## src/rtl/fp_alu_pkg.sv

```systemverilog
// Shared types for the fp vector-mult ALU arbiter: FSM state encoding and requester ids.
package fp_alu_pkg;

  typedef enum logic [1:0] {
    IDLE     = 2'd0,
    DP_BURST = 2'd1,
    VM_BURST = 2'd2,
    DRAIN    = 2'd3
  } state_t;

  typedef enum logic {
    DP = 1'b0,
    VM = 1'b1
  } req_id_t;

  function automatic state_t burst_state(input req_id_t id);
    return (id == DP) ? DP_BURST : VM_BURST;
  endfunction

  function automatic req_id_t other_req(input req_id_t id);
    return (id == DP) ? VM : DP;
  endfunction

endpackage

```

## src/rtl/fp_alu_arbiter_if.sv

```systemverilog
// Requester, ALU-drive and result-strobe signals of the fp ALU arbiter.
// slave = arbiter side; master = requesters plus the ALU.
interface fp_alu_arbiter_if #(
  parameter int WIDTH      = 32,
  parameter int NUM_INPUTS = 7
);
  // valid/ready: a beat transfers on a rising clk edge where valid && ready are both
  // high; valid never waits on ready, and payload/last are held while valid && !ready.
  logic                          dp_req_valid;
  logic                          dp_req_last;
  logic                          dp_req_ready;
  logic [WIDTH*NUM_INPUTS-1:0]   dp_req_a;
  logic [WIDTH*NUM_INPUTS-1:0]   dp_req_b;
  logic [WIDTH-1:0]              dp_req_c;
  logic [NUM_INPUTS-1:0]         dp_req_enable;

  logic                          vm_req_valid;
  logic                          vm_req_last;
  logic                          vm_req_ready;
  logic [WIDTH*NUM_INPUTS-1:0]   vm_req_a;
  logic [WIDTH*NUM_INPUTS-1:0]   vm_req_b;

  logic                          alu_ready;
  logic                          alu_dot_product_mode;
  logic [NUM_INPUTS-1:0]         alu_dot_product_enable;
  logic [WIDTH*NUM_INPUTS-1:0]   alu_a;
  logic [WIDTH*NUM_INPUTS-1:0]   alu_b;
  logic [WIDTH-1:0]              alu_c;
  logic                          alu_dot_product_valid;
  logic                          alu_vector_mult_valid;

  logic                          dp_resp_valid;
  logic                          vm_resp_valid;

  modport slave (
    input  dp_req_valid, dp_req_last, dp_req_a, dp_req_b, dp_req_c, dp_req_enable,
    input  vm_req_valid, vm_req_last, vm_req_a, vm_req_b,
    input  alu_dot_product_valid, alu_vector_mult_valid,
    output dp_req_ready, vm_req_ready,
    output alu_ready, alu_dot_product_mode, alu_dot_product_enable, alu_a, alu_b, alu_c,
    output dp_resp_valid, vm_resp_valid
  );

  modport master (
    output dp_req_valid, dp_req_last, dp_req_a, dp_req_b, dp_req_c, dp_req_enable,
    output vm_req_valid, vm_req_last, vm_req_a, vm_req_b,
    output alu_dot_product_valid, alu_vector_mult_valid,
    input  dp_req_ready, vm_req_ready,
    input  alu_ready, alu_dot_product_mode, alu_dot_product_enable, alu_a, alu_b, alu_c,
    input  dp_resp_valid, vm_resp_valid
  );

endinterface

```

## src/rtl/fp_alu_credit_counter.sv

```systemverilog
// Tracks ALU results in flight; sticky err_underflow when a result arrives with none outstanding.
module fp_alu_credit_counter #(
  parameter int MAX_OUTSTANDING = 32
) (
  input  logic                                 clk,
  input  logic                                 rst,
  input  logic                                 inc,
  input  logic                                 dec,
  output logic [$clog2(MAX_OUTSTANDING+1)-1:0] count,
  output logic                                 err_underflow
);
  localparam int CW = $clog2(MAX_OUTSTANDING + 1);

  // inc is gated upstream by count < MAX_OUTSTANDING, so no overflow guard is needed.
  always_ff @(posedge clk) begin
    if (rst) begin
      count         <= '0;
      err_underflow <= 1'b0;
    end else if (inc && !dec) begin
      count <= count + CW'(1);
    end else if (dec && !inc) begin
      if (count == '0) err_underflow <= 1'b1;
      else             count         <= count - CW'(1);
    end
  end

endmodule

```

## src/rtl/fp_alu_arbiter.sv

```systemverilog
// Arbitrates a dot-product and a vector-mult requester onto one shared fp_vector_mult_alu,
// whole bursts at a time. Optional counters: define FP_ALU_ARBITER_PERF_EN.
module fp_alu_arbiter
  import fp_alu_pkg::*;
#(
  parameter int WIDTH           = 32,
  parameter int NUM_INPUTS      = 7,
  parameter int MAX_OUTSTANDING = 32
) (
  input  logic                                 clk,
  input  logic                                 rst,
  fp_alu_arbiter_if.slave                      bus,
  output logic                                 err_underflow,
  output state_t                               dbg_state,
  output logic [$clog2(MAX_OUTSTANDING+1)-1:0] dbg_outstanding
`ifdef FP_ALU_ARBITER_PERF_EN
  ,
  output logic [31:0]                          perf_mode_switches,
  output logic [31:0]                          perf_stall_cycles
`endif
);
  localparam int CW = $clog2(MAX_OUTSTANDING + 1);

  state_t        state, state_next;
  req_id_t       grant_id, grant_next;
  req_id_t       rr_ptr, rr_next;
  req_id_t       pick;
  logic          mode, mode_next;
  logic [CW-1:0] outstanding;
  logic          drained, credit_ok;
  logic          dp_ready, vm_ready, dp_accept, vm_accept;
  logic          inc, dec;

  assign drained   = (outstanding == '0);
  assign credit_ok = (outstanding < CW'(MAX_OUTSTANDING));
  assign dp_ready  = (state == DP_BURST) && credit_ok;
  assign vm_ready  = (state == VM_BURST) && credit_ok;
  assign dp_accept = bus.dp_req_valid && dp_ready;
  assign vm_accept = bus.vm_req_valid && vm_ready;
  assign inc       = dp_accept || vm_accept;
  // Only strobes of the mode currently programmed into the ALU retire credits.
  assign dec       = mode ? bus.alu_dot_product_valid : bus.alu_vector_mult_valid;

  fp_alu_credit_counter #(
    .MAX_OUTSTANDING (MAX_OUTSTANDING)
  ) u_credit (
    .clk           (clk),
    .rst           (rst),
    .inc           (inc),
    .dec           (dec),
    .count         (outstanding),
    .err_underflow (err_underflow)
  );

  always_ff @(posedge clk) begin
    if (rst) begin
      state    <= IDLE;
      grant_id <= DP;
      rr_ptr   <= DP;
      mode     <= 1'b0;
    end else begin
      state    <= state_next;
      grant_id <= grant_next;
      rr_ptr   <= rr_next;
      mode     <= mode_next;
    end
  end

  // rr_ptr names the requester that wins the next tie.
  always_comb begin
    if (bus.dp_req_valid && bus.vm_req_valid) pick = rr_ptr;
    else if (bus.dp_req_valid)                pick = DP;
    else                                      pick = VM;
  end

  always_comb begin
    state_next = state;
    grant_next = grant_id;
    rr_next    = rr_ptr;
    mode_next  = mode;
    case (state)
      IDLE: begin
        if (bus.dp_req_valid || bus.vm_req_valid) begin
          grant_next = pick;
          rr_next    = other_req(pick);
          if (drained) begin
            mode_next  = (pick == DP);
            state_next = burst_state(pick);
          end else if (mode == (pick == DP)) begin
            state_next = burst_state(pick);
          end else begin
            state_next = DRAIN;
          end
        end
      end
      DRAIN: begin
        // The mode may only flip once every result of the old mode is back.
        if (drained) begin
          mode_next  = (grant_id == DP);
          state_next = burst_state(grant_id);
        end
      end
      DP_BURST: if (dp_accept && bus.dp_req_last) state_next = IDLE;
      VM_BURST: if (vm_accept && bus.vm_req_last) state_next = IDLE;
      default:  state_next = IDLE;
    endcase
  end

  always_comb begin
    bus.alu_a                  = '0;
    bus.alu_b                  = '0;
    bus.alu_c                  = '0;
    bus.alu_dot_product_enable = '0;
    case (state)
      DP_BURST: begin
        bus.alu_a                  = bus.dp_req_a;
        bus.alu_b                  = bus.dp_req_b;
        bus.alu_c                  = bus.dp_req_c;
        bus.alu_dot_product_enable = bus.dp_req_enable;
      end
      VM_BURST: begin
        bus.alu_a = bus.vm_req_a;
        bus.alu_b = bus.vm_req_b;
      end
      default: ;
    endcase
  end

  assign bus.dp_req_ready         = dp_ready;
  assign bus.vm_req_ready         = vm_ready;
  assign bus.alu_ready            = inc;
  assign bus.alu_dot_product_mode = mode;
  assign bus.dp_resp_valid        = bus.alu_dot_product_valid;
  assign bus.vm_resp_valid        = bus.alu_vector_mult_valid;

  assign dbg_state       = state;
  assign dbg_outstanding = outstanding;

`ifdef FP_ALU_ARBITER_PERF_EN
  logic stall;

  assign stall = (state == DRAIN)
              || ((state == DP_BURST) && bus.dp_req_valid && !credit_ok)
              || ((state == VM_BURST) && bus.vm_req_valid && !credit_ok);

  always_ff @(posedge clk) begin
    if (rst) begin
      perf_mode_switches <= '0;
      perf_stall_cycles  <= '0;
    end else begin
      if ((mode_next != mode) && (perf_mode_switches != '1))
        perf_mode_switches <= perf_mode_switches + 32'd1;
      if (stall && (perf_stall_cycles != '1))
        perf_stall_cycles <= perf_stall_cycles + 32'd1;
    end
  end
`endif

endmodule

```

## src/flat_wrapper.sv

```systemverilog
// flat-port wrapper written by rule: the top's interface ports become plain ports
module fp_alu_arbiter_flat import fp_alu_pkg::*;
#(
  parameter int WIDTH           = 32,
  parameter int NUM_INPUTS      = 7,
  parameter int MAX_OUTSTANDING = 32
)
  (clk, rst, err_underflow, dbg_state, dbg_outstanding, bus_dp_req_valid, bus_dp_req_last, bus_dp_req_a, bus_dp_req_b, bus_dp_req_c, bus_dp_req_enable, bus_vm_req_valid, bus_vm_req_last, bus_vm_req_a, bus_vm_req_b, bus_alu_dot_product_valid, bus_alu_vector_mult_valid, bus_dp_req_ready, bus_vm_req_ready, bus_alu_ready, bus_alu_dot_product_mode, bus_alu_dot_product_enable, bus_alu_a, bus_alu_b, bus_alu_c, bus_dp_resp_valid, bus_vm_resp_valid);
  fp_alu_arbiter_if #(.WIDTH(WIDTH), .NUM_INPUTS(NUM_INPUTS)) bus_i ();
  input  logic clk;
  input  logic rst;
  output logic err_underflow;
  output state_t dbg_state;
  output logic [$clog2(MAX_OUTSTANDING+1)-1:0] dbg_outstanding;
  input wire logic [$bits(bus_i.dp_req_valid)-1:0] bus_dp_req_valid;
  input wire logic [$bits(bus_i.dp_req_last)-1:0] bus_dp_req_last;
  input wire logic [$bits(bus_i.dp_req_a)-1:0] bus_dp_req_a;
  input wire logic [$bits(bus_i.dp_req_b)-1:0] bus_dp_req_b;
  input wire logic [$bits(bus_i.dp_req_c)-1:0] bus_dp_req_c;
  input wire logic [$bits(bus_i.dp_req_enable)-1:0] bus_dp_req_enable;
  input wire logic [$bits(bus_i.vm_req_valid)-1:0] bus_vm_req_valid;
  input wire logic [$bits(bus_i.vm_req_last)-1:0] bus_vm_req_last;
  input wire logic [$bits(bus_i.vm_req_a)-1:0] bus_vm_req_a;
  input wire logic [$bits(bus_i.vm_req_b)-1:0] bus_vm_req_b;
  input wire logic [$bits(bus_i.alu_dot_product_valid)-1:0] bus_alu_dot_product_valid;
  input wire logic [$bits(bus_i.alu_vector_mult_valid)-1:0] bus_alu_vector_mult_valid;
  output wire logic [$bits(bus_i.dp_req_ready)-1:0] bus_dp_req_ready;
  output wire logic [$bits(bus_i.vm_req_ready)-1:0] bus_vm_req_ready;
  output wire logic [$bits(bus_i.alu_ready)-1:0] bus_alu_ready;
  output wire logic [$bits(bus_i.alu_dot_product_mode)-1:0] bus_alu_dot_product_mode;
  output wire logic [$bits(bus_i.alu_dot_product_enable)-1:0] bus_alu_dot_product_enable;
  output wire logic [$bits(bus_i.alu_a)-1:0] bus_alu_a;
  output wire logic [$bits(bus_i.alu_b)-1:0] bus_alu_b;
  output wire logic [$bits(bus_i.alu_c)-1:0] bus_alu_c;
  output wire logic [$bits(bus_i.dp_resp_valid)-1:0] bus_dp_resp_valid;
  output wire logic [$bits(bus_i.vm_resp_valid)-1:0] bus_vm_resp_valid;
  assign bus_i.dp_req_valid = bus_dp_req_valid;
  assign bus_i.dp_req_last = bus_dp_req_last;
  assign bus_i.dp_req_a = bus_dp_req_a;
  assign bus_i.dp_req_b = bus_dp_req_b;
  assign bus_i.dp_req_c = bus_dp_req_c;
  assign bus_i.dp_req_enable = bus_dp_req_enable;
  assign bus_i.vm_req_valid = bus_vm_req_valid;
  assign bus_i.vm_req_last = bus_vm_req_last;
  assign bus_i.vm_req_a = bus_vm_req_a;
  assign bus_i.vm_req_b = bus_vm_req_b;
  assign bus_i.alu_dot_product_valid = bus_alu_dot_product_valid;
  assign bus_i.alu_vector_mult_valid = bus_alu_vector_mult_valid;
  assign bus_dp_req_ready = bus_i.dp_req_ready;
  assign bus_vm_req_ready = bus_i.vm_req_ready;
  assign bus_alu_ready = bus_i.alu_ready;
  assign bus_alu_dot_product_mode = bus_i.alu_dot_product_mode;
  assign bus_alu_dot_product_enable = bus_i.alu_dot_product_enable;
  assign bus_alu_a = bus_i.alu_a;
  assign bus_alu_b = bus_i.alu_b;
  assign bus_alu_c = bus_i.alu_c;
  assign bus_dp_resp_valid = bus_i.dp_resp_valid;
  assign bus_vm_resp_valid = bus_i.vm_resp_valid;
  fp_alu_arbiter #(.WIDTH(WIDTH), .NUM_INPUTS(NUM_INPUTS), .MAX_OUTSTANDING(MAX_OUTSTANDING)) u_core (.clk(clk), .rst(rst), .bus(bus_i), .err_underflow(err_underflow), .dbg_state(dbg_state), .dbg_outstanding(dbg_outstanding));
endmodule
```

## config.mk

```make
export PLATFORM = asap7
export DESIGN_NAME = fp_alu_arbiter_flat
export DESIGN_NICKNAME = d
export VERILOG_FILES = /design/src/rtl/fp_alu_pkg.sv /design/src/rtl/fp_alu_arbiter_if.sv /design/src/rtl/fp_alu_credit_counter.sv /design/src/rtl/fp_alu_arbiter.sv /design/src/flat_wrapper.sv
export SDC_FILE = /design/constraint.sdc
export NUM_CORES = 1
export LEC_CHECK = 0
export BUFFER_PORTS_ARGS = -buffer_cell BUFx3_ASAP7_75t_R
export CAP_MARGIN = 40
export CORE_AREA = 1 1 48.6 48.8
export CORNER = BC
export CTS_BUF_LIST = BUFx16f_ASAP7_75t_R
export DETAILED_ROUTE_END_ITERATION = 12
export DIE_AREA = 0 0 49.6 49.8
export MAX_ROUTING_LAYER = M5
export PLACE_DENSITY = 0.3
export SYNTH_ARGS = -nofsm -noshare
export SYNTH_HDL_FRONTEND = slang
export SYNTH_SLANG_ARGS = --single-unit
```

## constraint.sdc

```tcl
# times in ps, capacitances in fF
create_clock -name clk -period 310 [get_ports clk]
set_clock_uncertainty 15 [all_clocks]
set_input_delay 46.5 -clock clk [delete_from_list [all_inputs] [get_ports clk]]
set_output_delay 46.5 -clock clk [all_outputs]
set_load 0.5 [all_outputs]
```

==> metrics.md, run 1 <==
| Metric | Value |
|---|---|
| Syn nets | `1652` |
| Critical-path top delay cell | `DFFHQNx2` |
| Die area | `2470 um^2` |
| Routed WL per cell | `9.40 um` |
| First-pass DRT Iterations | `4` |
| Slowest stage delay, CP | `47 ps` |
| Post-route ant nets | `0` |
| Synth cell types | `32` |
| Worst-path fanout max | `38` |
| Sequential area share after synthesis | `4.21%` |
| DIE HEIGHT | `49.8 um` |
| Placed insts | `2532` |
| Diode count | `0` |
| Post-synth top flop | `DFFHQNx1` |
| DR vias/cell | `6.93` |
| Slew @ Worst Pin | `133 ps` |
| CTS Root Cell | `BUFx16f` |
| Worst hold path depth | `2` |
| Register bit total from synthesis | `12` |
| CP Capture Type | `output port` |
| Power Total | `4090 uW` |
| Worst path most repeated cell | `BUFx3` |
| Aggregate routed wire length | `23900 um` |
| Port-buffer cells | `1444` |
| Reg2reg path depth | `9` |
| Post-synth ARST share | `0%` |
| GPL Wtd Cong | `0.704` |
| RSZ-0062 raised after global routing | `true` |
| Die X-Extent | `49.6 um` |
| F_max | `3.35 GHz` |
| IO Pins | `1445` |
| CP Launch Point | `u_core.dbg_state[1]$_SDFFE_PP0P_` |
| Pin count of the biggest net entering global routing | `54` |
| Reg2reg start | `u_core.dbg_state[0]$_SDFFE_PP0P_` |
| Vias in the first global route | `16400` |
| R2R Path End | `u_core.u_credit.count[2]$_SDFFE_PP0P_` |
| Max Cap Violations | `0` |
| First-pass GRT wire length | `27000 um` |
| DP Area | `220 um^2` |
| Leakage | `0.145 uW` |
| Max_slew headroom | `58.6%` |
| Hold worst-path end | `u_core.rr_ptr$_SDFFE_PP0P_` |
| Initial Util | `3.67%` |
| Core ar. | `2260 um^2` |
| CTS Hold Bufs | `0` |
| Final Cycle Share | `96.4%` |
| Layout area overhead | `168%` |
| Endpoints failing hold | `0` |
| Cell Pwr Density | `18400 nW/um^2` |
| Total negative setup slack | `0 ps` |
| Kind of critical path | `flop to output port` |
| Worst endpoint data arrival time | `237 ps` |
| Share of cells above drive strength 1 | `73.4%` |
| TritonCTS Sinks | `12` |
| Worst skew pair latency | `28 ps` |
| FP Rows | `176` |
| CTS tree | `done` |
| # fillers | `8928` |
| Mapped Area | `83.1 um^2` |
| Crit path launch type | `flop` |
| Total Routing Usage GR | `14.2%` |
| Max Root-Sink Buffers | `2` |
| Final setup vio count | `0` |
| Max Transition Viols Final | `0` |
| Worst-path clk slew | `7 ps` |
| Count of non-filler cells in the finished layout | `2545` |
| Initial DRC count | `349` |
| R2r setup slk | `33 ps` |
| Nets | `3049` |
| Grt ovf | `0` |
| Drc violations | `0` |
| Cell chain of the critical path | `BUFx6f, AND2x6, BUFx3, BUFx3, AO22x1, BUFx3` |
| Inserted Clock Buffers | `3` |
| Worst path required time | `249 ps` |
| Status | `finished, final reports clean` |
| Hold Crit Start | `rst` |
| Syn. warnings | `1` |
| CTS HTree Levels | `1` |
| Routed via count | `17600` |
| Peak VDD IR | `5.13 mV` |
| Class of the worst hold path | `input pin to flop` |
| Final cell area excluding filler cells | `222 um^2` |
| Final HPWL DP | `22600 um` |
| Tmin final | `299 ps` |
| Post-Syn Area per Cell | `0.117 um^2` |
| Cells after Synth | `708` |
[area by class of cell]
class,instances,area (um^2),share of cell area [%]
repair buffers,1502,133,59.8
multi-input cells,566,70.8,31.8
well taps,441,12.9,5.78
flip-flops and latches,12,3.53,1.59
inverters,20,1.06,0.478
clock buffers,3,0.962,0.433
clock inverters,1,0.0583,0.0262
[layer usage]
layer	global-route usage (%)	wire length, um	vias up
M7	-	0	-
M6	-	0	0
M5	7.65	2940	0
M4	13.1	5110	847
M3	17.5	8740	2038
M2	17.3	7120	8944
M1	-	-	5806
[critical path, delay by kind of cell (launching register included)]
family / cells / cell delay [ps]
flip-flops: 1 / 47
AND/OR/NAND/NOR: 1 / 23
buffers and inverters: 4 / 90
AO/OA/AOI/OAI: 1 / 30
[synthesized netlist by cell type, drive strengths merged (2+ instances only)]
library cell,instances,share of area (%)
INV,20,1.3
OR4,2,0.26
NOR2,2,0.21
AND5,2,0.28
OAI21,2,0.28
BUF,112,9.9
AO221,2,0.35
AND2,7,0.74
AOI211,2,0.42
OA21,5,0.61
AO22,449,71
AO21,15,1.6
OR3,5,0.53
AND4,5,0.63
OA211,7,0.98
NAND2,4,0.42
AND3,46,4.8
DFFHQN,12,4.2
OR2,2,0.21
AOI21,3,0.42
[metrics by stage]
stage / hold WS [ps] / utilization [%] / setup WS [ps]
finish: 18.9 / 9.84 / 11.2
global route: 18.9 / 9.84 / -4.18
CTS: 18.1 / 9.78 / 1.29
detailed placement: 34.3 / 9.71 / 16.0
global placement: 34.4 / 9.71 / -11.8
floorplan: 31.8 / - / 49.9
[cell usage in the layout, fill, tap and decap left out, types with 2 or more instances in the layout]
master / count
AND2x4: 2
AND5x1: 2
NAND2x1: 4
DFFHQNx1: 10
AO21x1: 14
OR2x2: 2
INVx1: 16
BUFx16f: 3
AND3x1: 46
AOI21x1: 3
AND2x6: 2
AO221x1: 2
DFFHQNx2: 2
AOI211x1: 2
AND2x2: 5
NOR2x1: 2
OR3x1: 5
AND4x1: 4
BUFx6f: 12
BUFx3: 1479
INVx2: 2
OAI21x1: 2
OA211x2: 7
BUFx12f: 5
AO22x1: 442
AO22x2: 7
BUFx4f: 5
OA21x2: 5
[timing repair]
item / CTS / global route
gates resized for setup: 6 / 17
endpoints found under the setup margin: 183 / 279
setup buffers: 2 / 1
cloned: 1 / 5
hold endpoints to repair: 0 / 0
[report_power, final]
group / internal [uW] / switching [uW] / total, uW
Sequential: 106 / 33.3 / 140
Clock: 89.1 / 32.0 / 121
Combinational: 2100 / 1720 / 3830
[state kept, by name, summed over array words and instances (netlist names)]
name                             cells
u_core.u_credit.err_underflow        1
u_core.grant_id                      1
u_core.u_credit.count                6
u_core.bus.alu_dot_product_mode      1
u_core.rr_ptr                        1
u_core.dbg_state                     2
[cell families after synthesis]
family	Yosys count	share of synthesized area, %
AO/OA/AOI/OAI	486	75.8
buffers and inverters	132	11.2
AND/OR/NAND/NOR	77	8.51
flip-flops	12	4.21
adder cells (fa/ha/maj)	1	0.246
[worst max-delay path by stage]
stage,end,slack [ps],cells after the start
2_1_floorplan,u_core.u_credit.count[2]$_SDFFE_PP0P_,50,9
3_3_place_gp,bus_alu_a[208],-12,6
3_5_place_dp,bus_alu_b[90],16,6
4_1_cts,bus_alu_b[90],1,6
5_1_grt,bus_alu_a[203],-4,5
6_report,bus_alu_b[60],11,6
Power figures use the tool's default switching activity.
==> run 2: changes to the inputs <==
--- a/config.mk
+++ b/config.mk
@@ -14,6 +14,7 @@
 export DIE_AREA = 0 0 49.6 49.8
 export MAX_ROUTING_LAYER = M5
 export PLACE_DENSITY = 0.3
+export REMOVE_ABC_BUFFERS = 1
 export SYNTH_ARGS = -nofsm -noshare
 export SYNTH_HDL_FRONTEND = slang
 export SYNTH_SLANG_ARGS = --single-unit
==> run 2 against run 1 <==
Effect of this change:
- the flow now finishes with violations (negative setup slack)
- final area is 0.34% higher
- power up 0.52%
- cell count is 0.20% lower
- global-route usage shrank 0.64 points
- clock power hardly changed
- critical path depth unchanged
- sequential share of layout area about the same
- clock-buffer cell count unchanged
- sequential power about the same
- first-iteration DRC count decreased by 2.6%
- worst hold slack worse by 0.82 ps
- critical endpoint is now bus_alu_b[90]
- highest routed layer unchanged
==> metrics.md, run 2 (synthesized netlist as in run 1, its figures left out) <==
| Metric | Value |
|---|---|
| Status | `finished with violations` |
| Failing checks | `negative setup slack` |
| Layout area overhead | `169%` |
| Final setup margin | `-5.76 ps (-16.9 ps)` |
| Total negative setup slack | `-48.6 ps (-48.6 ps)` |
| CP Capture Type | `output port` |
| Class of the worst hold path | `input pin to flop` |
| Cell Pwr Density | `18400 nW/um^2 (+0.18%)` |
| Slew @ Worst Pin | `126 ps (-6.25 ps)` |
| Grt ovf | `0 (unchanged)` |
| Kind of critical path | `flop to output port` |
| Crit path launch type | `flop` |
| Endpoints failing hold | `0 (unchanged)` |
| Drc violations | `0 (unchanged)` |
| Routed WL per cell | `8.96 um (-4.6%)` |
| Worst path required time | `249 ps (about the same)` |
| Worst-path fanout max | `70 (+84%)` |
| IO Pins | `1445 (unchanged)` |
| DIE HEIGHT | `49.8 um (unchanged)` |
| Nets | `3045 (-0.13%)` |
| Max reg flops | `6 (unchanged)` |
| Worst skew pair latency | `28 ps (about the same)` |
| Share of cells above drive strength 1 | `73.6% (+0.17 points)` |
| CTS Root Cell | `BUFx16f` |
| Final HPWL DP | `21300 um (-5.8%)` |
| Max_slew headroom | `60.5% (+2.0 points)` |
| FP Rows | `176 (unchanged)` |
| Post-route ant nets | `0 (unchanged)` |
| Aggregate routed wire length | `22800 um (-4.8%)` |
| Power Total | `4110 uW (+0.52%)` |
| Worst endpoint data arrival time | `254 ps (+17 ps)` |
| Worst-path clk slew | `7 ps (about the same)` |
| DR vias/cell | `7.10 (+2.4%)` |
| Tmin final | `316 ps (+16.9 ps)` |
| Max Transition Viols Final | `0 (unchanged)` |
| CTS HTree Levels | `1 (unchanged)` |
| Critical-path top delay cell | `DFFHQNx2` |
| TritonCTS Sinks | `12 (unchanged)` |
| Final setup vio count | `22 (+22)` |
| Inserted Clock Buffers | `3 (unchanged)` |
| Die X-Extent | `49.6 um (unchanged)` |
| F_max | `3.17 GHz (-5.4%)` |
| GPL Wtd Cong | `0.711 (+0.97%)` |
| Worst path most repeated cell | `BUFx3` |
| RSZ-0062 raised after global routing | `true` |
| Leakage | `0.146 uW (+0.74%)` |
| Pin count of the biggest net entering global routing | `71 (+31%)` |
| Most frequent cells in the layout | `BUFx3 (1469), AO22x1 (436), AND3x1 (46), INVx1 (16), AO21x1 (14)` |
| Routed via count | `18000 (+2.2%)` |
| Die area | `2470 um^2 (unchanged)` |
| First-pass GRT wire length | `26100 um (-3.6%)` |
| Initial Util | `3.67% (unchanged)` |
| Peak VDD IR | `4.02 mV (-22%)` |
| Core ar. | `2260 um^2 (unchanged)` |
| CTS tree | `done` |
| Slowest stage delay, CP | `43 ps (-4 ps)` |
| Final Cycle Share | `102% (+5.5 points)` |
| Vias in the first global route | `16400 (+0.14%)` |
| Most common cell after layout, fill and taps aside | `BUFx3` |
| Diode count | `0 (unchanged)` |
| Most flops, register | `u_core.u_credit.count` |
| Total Routing Usage GR | `13.6% (-0.64 points)` |
| First-pass DRT Iterations | `4 (unchanged)` |
| Cell chain of the critical path | `BUFx3, INVx4, AND2x6, BUFx10, AO22x1, BUFx3` |
| Max Cap Violations | `0 (unchanged)` |
| Port-buffer cells | `1444 (unchanged)` |
| Max Root-Sink Buffers | `2 (unchanged)` |
| Initial DRC count | `340 (-2.6%)` |
[run 2: area by class of cell]
class | count | area, um^2
Clock buffer | 3 | 0.962
Fill cell | 8967 | 2040
Inverter | 20 | 1.06
Multi-Input combinational cell | 566 | 70.9
Sequential cell | 12 | 3.51
Tap cell | 441 | 12.9
Timing Repair Buffer | 1498 | 134
[run 2: per-stage QoR]
| stage | cells | utilization (%) | instance area [um^2] | setup slack (ps) | hold WS, ps |
|---|---|---|---|---|---|
| finish | 2540 | 9.87 | 223 | -5.76 | 18.1 |
| global route | 2540 | 9.87 | 223 | -2.82 | 19.3 |
| CTS | 2525 | 9.74 | 220 | 0.886 | 18.2 |
| detailed placement | 2513 | 9.62 | 218 | 17.0 | 33.8 |
| global placement | 2513 | 9.62 | 218 | 16.5 | 34.8 |
| floorplan | 596 | - | 74.8 | -249 | 26.8 |
[run 2: repair_timing]
action,4_1_cts,5_1_grt
cloned,5,7
resized for setup,15,44
hold endpoints to repair,0,0
pin swaps,1,1
hold buffers,0,0
setup buffers,4,8
endpoints found under the setup margin,63,240
[run 2: per-layer routing]
metal | up-vias | wire length (um) | track usage, %
M7 | - | 0 | -
M5 | 0 | 2860 | 7.54
M1 | 5797 | - | -
M3 | 2115 | 8710 | 17.4
M6 | 0 | 0 | -
M2 | 9233 | 7000 | 17.3
M4 | 879 | 4200 | 10.6
[run 2: critical path: cells and delay by family (launching register included)]
kind / cells / cell delay, ps
buffers and inverters: 4 / 70
flip-flops: 1 / 43
AO/OA/AOI/OAI: 1 / 41
AND/OR/NAND/NOR: 1 / 26
[run 2: power by group]
group	internal, uW	switching, uW	total (uW)
Sequential	106	31.9	138
Combinational	2150	1710	3850
Clock	88.0	30.0	118
[run 2: worst paths after layout]
kind | start | to | slack (ps) | depth (start not counted)
setup reg to reg | u_core.dbg_state[1]$_SDFFE_PP0P_ | u_core.u_credit.count[2]$_SDFFE_PP0P_ | 22 | 10
hold / removal | rst | u_core.u_credit.count[1]$_SDFFE_PP0P_ | 18 | 2
setup / recovery | u_core.dbg_state[1]$_SDFFE_PP0P_ | bus_alu_b[90] | -6 | 6
hold reg to reg | u_core.rr_ptr$_SDFFE_PP0P_ | u_core.rr_ptr$_SDFFE_PP0P_ | 34 | 2
==> run 3: changes to the inputs <==
--- a/config.mk
+++ b/config.mk
@@ -7,13 +7,15 @@
 export LEC_CHECK = 0
 export BUFFER_PORTS_ARGS = -buffer_cell BUFx3_ASAP7_75t_R
 export CAP_MARGIN = 40
-export CORE_AREA = 1 1 48.6 48.8
+export CELL_PAD_IN_SITES_DETAIL_PLACEMENT = 1
+export CELL_PAD_IN_SITES_GLOBAL_PLACEMENT = 2
+export CORE_AREA = 1 1 48.8 49
 export CORNER = BC
 export CTS_BUF_LIST = BUFx16f_ASAP7_75t_R
 export DETAILED_ROUTE_END_ITERATION = 12
-export DIE_AREA = 0 0 49.6 49.8
+export DIE_AREA = 0 0 49.8 50
 export MAX_ROUTING_LAYER = M5
-export PLACE_DENSITY = 0.3
+export PLACE_DENSITY = 0.44
 export REMOVE_ABC_BUFFERS = 1
 export SYNTH_ARGS = -nofsm -noshare
 export SYNTH_HDL_FRONTEND = slang
==> run 3 against run 2 <==
Effect of this change:
- the flow now finishes without violations
- sequential power is 3% higher
- setup slack better by 6.4 ps
- non-clock buffer count is 18 higher
- die area is 0.81% higher
- core utilization is 0.064 points higher
- maximum frequency is 2.1% higher
- largest cell class unchanged
- largest power group unchanged
==> metrics.md, run 3 (synthesized netlist as in run 1, its figures left out) <==
| Metric | Value |
|---|---|
| Status | `finished, final reports clean` |
| Drc violations | `0 (unchanged)` |
| Share of cells above drive strength 1 | `74.3% (+0.66 points)` |
| Max Root-Sink Buffers | `2 (unchanged)` |
| Layout area overhead | `173%` |
| Port-buffer cells | `1444 (unchanged)` |
| Cell chain of the critical path | `BUFx3, BUFx6f, AND2x6, BUFx6f, BUFx16f, AO22x2, BUFx3` |
| Max_slew headroom | `47.7% (-13 points)` |
| Endpoints failing hold | `0 (unchanged)` |
| Core ar. | `2280 um^2 (+0.91%)` |
| Max Cap Violations | `0 (unchanged)` |
| Die area | `2490 um^2 (+0.81%)` |
| Max reg flops | `6 (unchanged)` |
| Worst skew pair latency | `28 ps (about the same)` |
| Most frequent cells in the layout | `BUFx3 (1476), AO22x1 (427), AND3x1 (46), AO22x2 (22), BUFx6f (19)` |
| Clk pwr share | `2.9% (about the same)` |
| RSZ-0062 raised after global routing | `true` |
| Final setup vio count | `0 (-100%)` |
| GPL Wtd Cong | `0.728 (+2.5%)` |
| Worst endpoint data arrival time | `248 ps (-6 ps)` |
| Worst-path clk slew | `7 ps (about the same)` |
| F_max | `3.23 GHz (+2.1%)` |
| Leakage | `0.150 uW (+3.0%)` |
| Kind of critical path | `flop to output port` |
| Worst-path fanout max | `101 (+44%)` |
| Slew @ Worst Pin | `167 ps (+41.0 ps)` |
| Nets | `3063 (+0.59%)` |
| Crit path launch type | `flop` |
| Most flops, register | `u_core.u_credit.count` |
| Initial DRC count | `292 (-14%)` |
| Routed WL per cell | `8.70 um (-2.9%)` |
| Hold_ws | `18.1 ps (+0.0259 ps)` |
| TritonCTS Sinks | `12 (unchanged)` |
| Inserted Clock Buffers | `3 (unchanged)` |
| Grt ovf | `0 (unchanged)` |
| Hold Crit Start | `rst` |
| CP Capture Type | `output port` |
| Setup WS pre-CTS | `9.03 ps (-7.93 ps)` |
| Post-route ant nets | `0 (unchanged)` |
| CTS Root Cell | `BUFx16f` |
| DIE HEIGHT | `50 um (+0.40%)` |
| Reg2reg start | `u_core.dbg_state[0]$_SDFFE_PP0P_` |
| Total Routing Usage GR | `13.1% (-0.52 points)` |
| DR vias/cell | `6.94 (-2.3%)` |
| Pint | `2430 uW (+3.8%)` |
| Reg2reg path depth | `11 (+1)` |
| IO Pins | `1445 (unchanged)` |
| Comb pwr share | `93.7% (about the same)` |
| R2r setup slk | `9 ps (-13 ps)` |
| Worst path required time | `249 ps (about the same)` |
| Worst hold path depth | `2 (unchanged)` |
| Cell Pwr Density | `18500 nW/um^2 (+0.39%)` |
| CTS tree | `done` |
| Class of the worst hold path | `input pin to flop` |
| Vias in the first global route | `16500 (+0.90%)` |
| Register share of total power | `3.4% (about the same)` |
| Switching pwr | `1760 uW (-0.48%)` |
| Routed via count | `17800 (-1.4%)` |
| Most common cell after layout, fill and taps aside | `BUFx3` |
| Tmin final | `309 ps (-6.43 ps)` |
| Switching fraction of total power | `42.0% (-1.0 points)` |
| # fillers | `9489 (+5.8%)` |
| Max Transition Viols Final | `0 (unchanged)` |
| First-pass GRT wire length | `25300 um (-3.0%)` |
| Final Cycle Share | `99.8% (-2.1 points)` |
| Die X-Extent | `49.8 um (+0.40%)` |
| Diode count | `0 (unchanged)` |
| Final setup margin | `0.663 ps (+6.43 ps)` |
| Peak VDD IR | `4.21 mV (+4.8%)` |
| Slowest stage delay, CP | `43 ps (about the same)` |
| FP Rows | `177 (+0.57%)` |
| CTS HTree Levels | `1 (unchanged)` |
| Pin count of the biggest net entering global routing | `102 (+44%)` |
| R2R Path End | `u_core.u_credit.count[2]$_SDFFE_PP0P_` |
| Critical-path top delay cell | `DFFHQNx1` |
| Aggregate routed wire length | `22300 um (-2.1%)` |
| Hold worst-path end | `u_core.u_credit.count[1]$_SDFFE_PP0P_` |
| Initial Util | `3.64% (-0.033 points)` |
| Final HPWL DP | `20800 um (-2.5%)` |
| First-pass DRT Iterations | `4 (unchanged)` |
| Power Total | `4190 uW (+2.0%)` |
==> run 3: stage by stage <==
| step | TNS (ps) | cell area [um^2] | std cells | utilization (%) |
|---|---|---|---|---|
| finish | 0 | 227 | 2561 | 9.94 |
| global route | -45.0 | 227 | 2561 | 9.94 |
| CTS | 0 | 221 | 2529 | 9.70 |
| detailed placement | 0 | 219 | 2524 | 9.62 |
| global placement | 0 | 219 | 2524 | 9.62 |
| floorplan | -111828 | 74.8 | 596 | - |
==> run 3: worst max path at each step <==
stage / startpoint / endpoint / slack, ps / depth (start not counted)
floorplan: u_core.dbg_state[0]$_SDFFE_PP0P_ / bus_alu_a[0] / -249 / 3
global placement: u_core.dbg_state[1]$_SDFFE_PP0P_ / bus_alu_b[79] / 9 / 5
detailed placement: u_core.dbg_state[1]$_SDFFE_PP0P_ / bus_alu_b[79] / 9 / 5
CTS: u_core.dbg_state[0]$_SDFFE_PP0P_ / bus_alu_b[11] / 0.3 / 6
global route: u_core.dbg_state[0]$_SDFFE_PP0P_ / bus_alu_b[11] / -6 / 8
finish: u_core.dbg_state[0]$_SDFFE_PP0P_ / bus_alu_b[79] / 0.7 / 7
==> run 3: what timing repair did <==
action                     CTS  global route
setup endpoints to repair   22           212
hold buffers                 0             0
cloned                       1            11
gates resized for setup     16            39
pin swaps                    3             9
setup buffers                0            21
==> run 3: routing by layer <==
layer  up-vias  wire length, um  track usage, %  share of wire [%]
M7           -                0               -                  0
M6           0                0               -                  0
M5           0             3460            9.07                 16
M4         893             4370            10.7                 20
M3        2006             7800            15.1                 35
M2        9030             6660            16.4                 30
M1        5834                -               -                  -
==> run 3: worst max-delay path, delay by kind of cell (launching register included) <==
family	cells	cell delay, ps
flops	1	43
buf+inv	5	81
compound gates	1	43
simple gates	1	18
==> run 3: power by group through the flow <==
stage | logic, uW | clock network, uW | registers (uW)
2_1_floorplan | 1560 | 0 | 161
3_3_place_gp | 3810 | 0 | 142
3_5_place_dp | 3790 | 0 | 141
4_1_cts | 3840 | 121 | 141
5_1_grt | 4170 | 123 | 143
6_report | 3930 | 121 | 142
==> run 3: final cells by class <==
| cell class | instances | area, um^2 | area share, % |
|---|---|---|---|
| Timing Repair Buffer | 1516 | 137 | 60.5 |
| Multi-Input combinational cell | 566 | 71.1 | 31.4 |
| Sequential cell | 12 | 3.51 | 1.55 |
| Inverter | 20 | 1.08 | 0.476 |
| Tap cell | 443 | 12.9 | 5.70 |
| Clock inverter | 1 | 0.0583 | 0.0257 |
| Clock buffer | 3 | 0.962 | 0.424 |
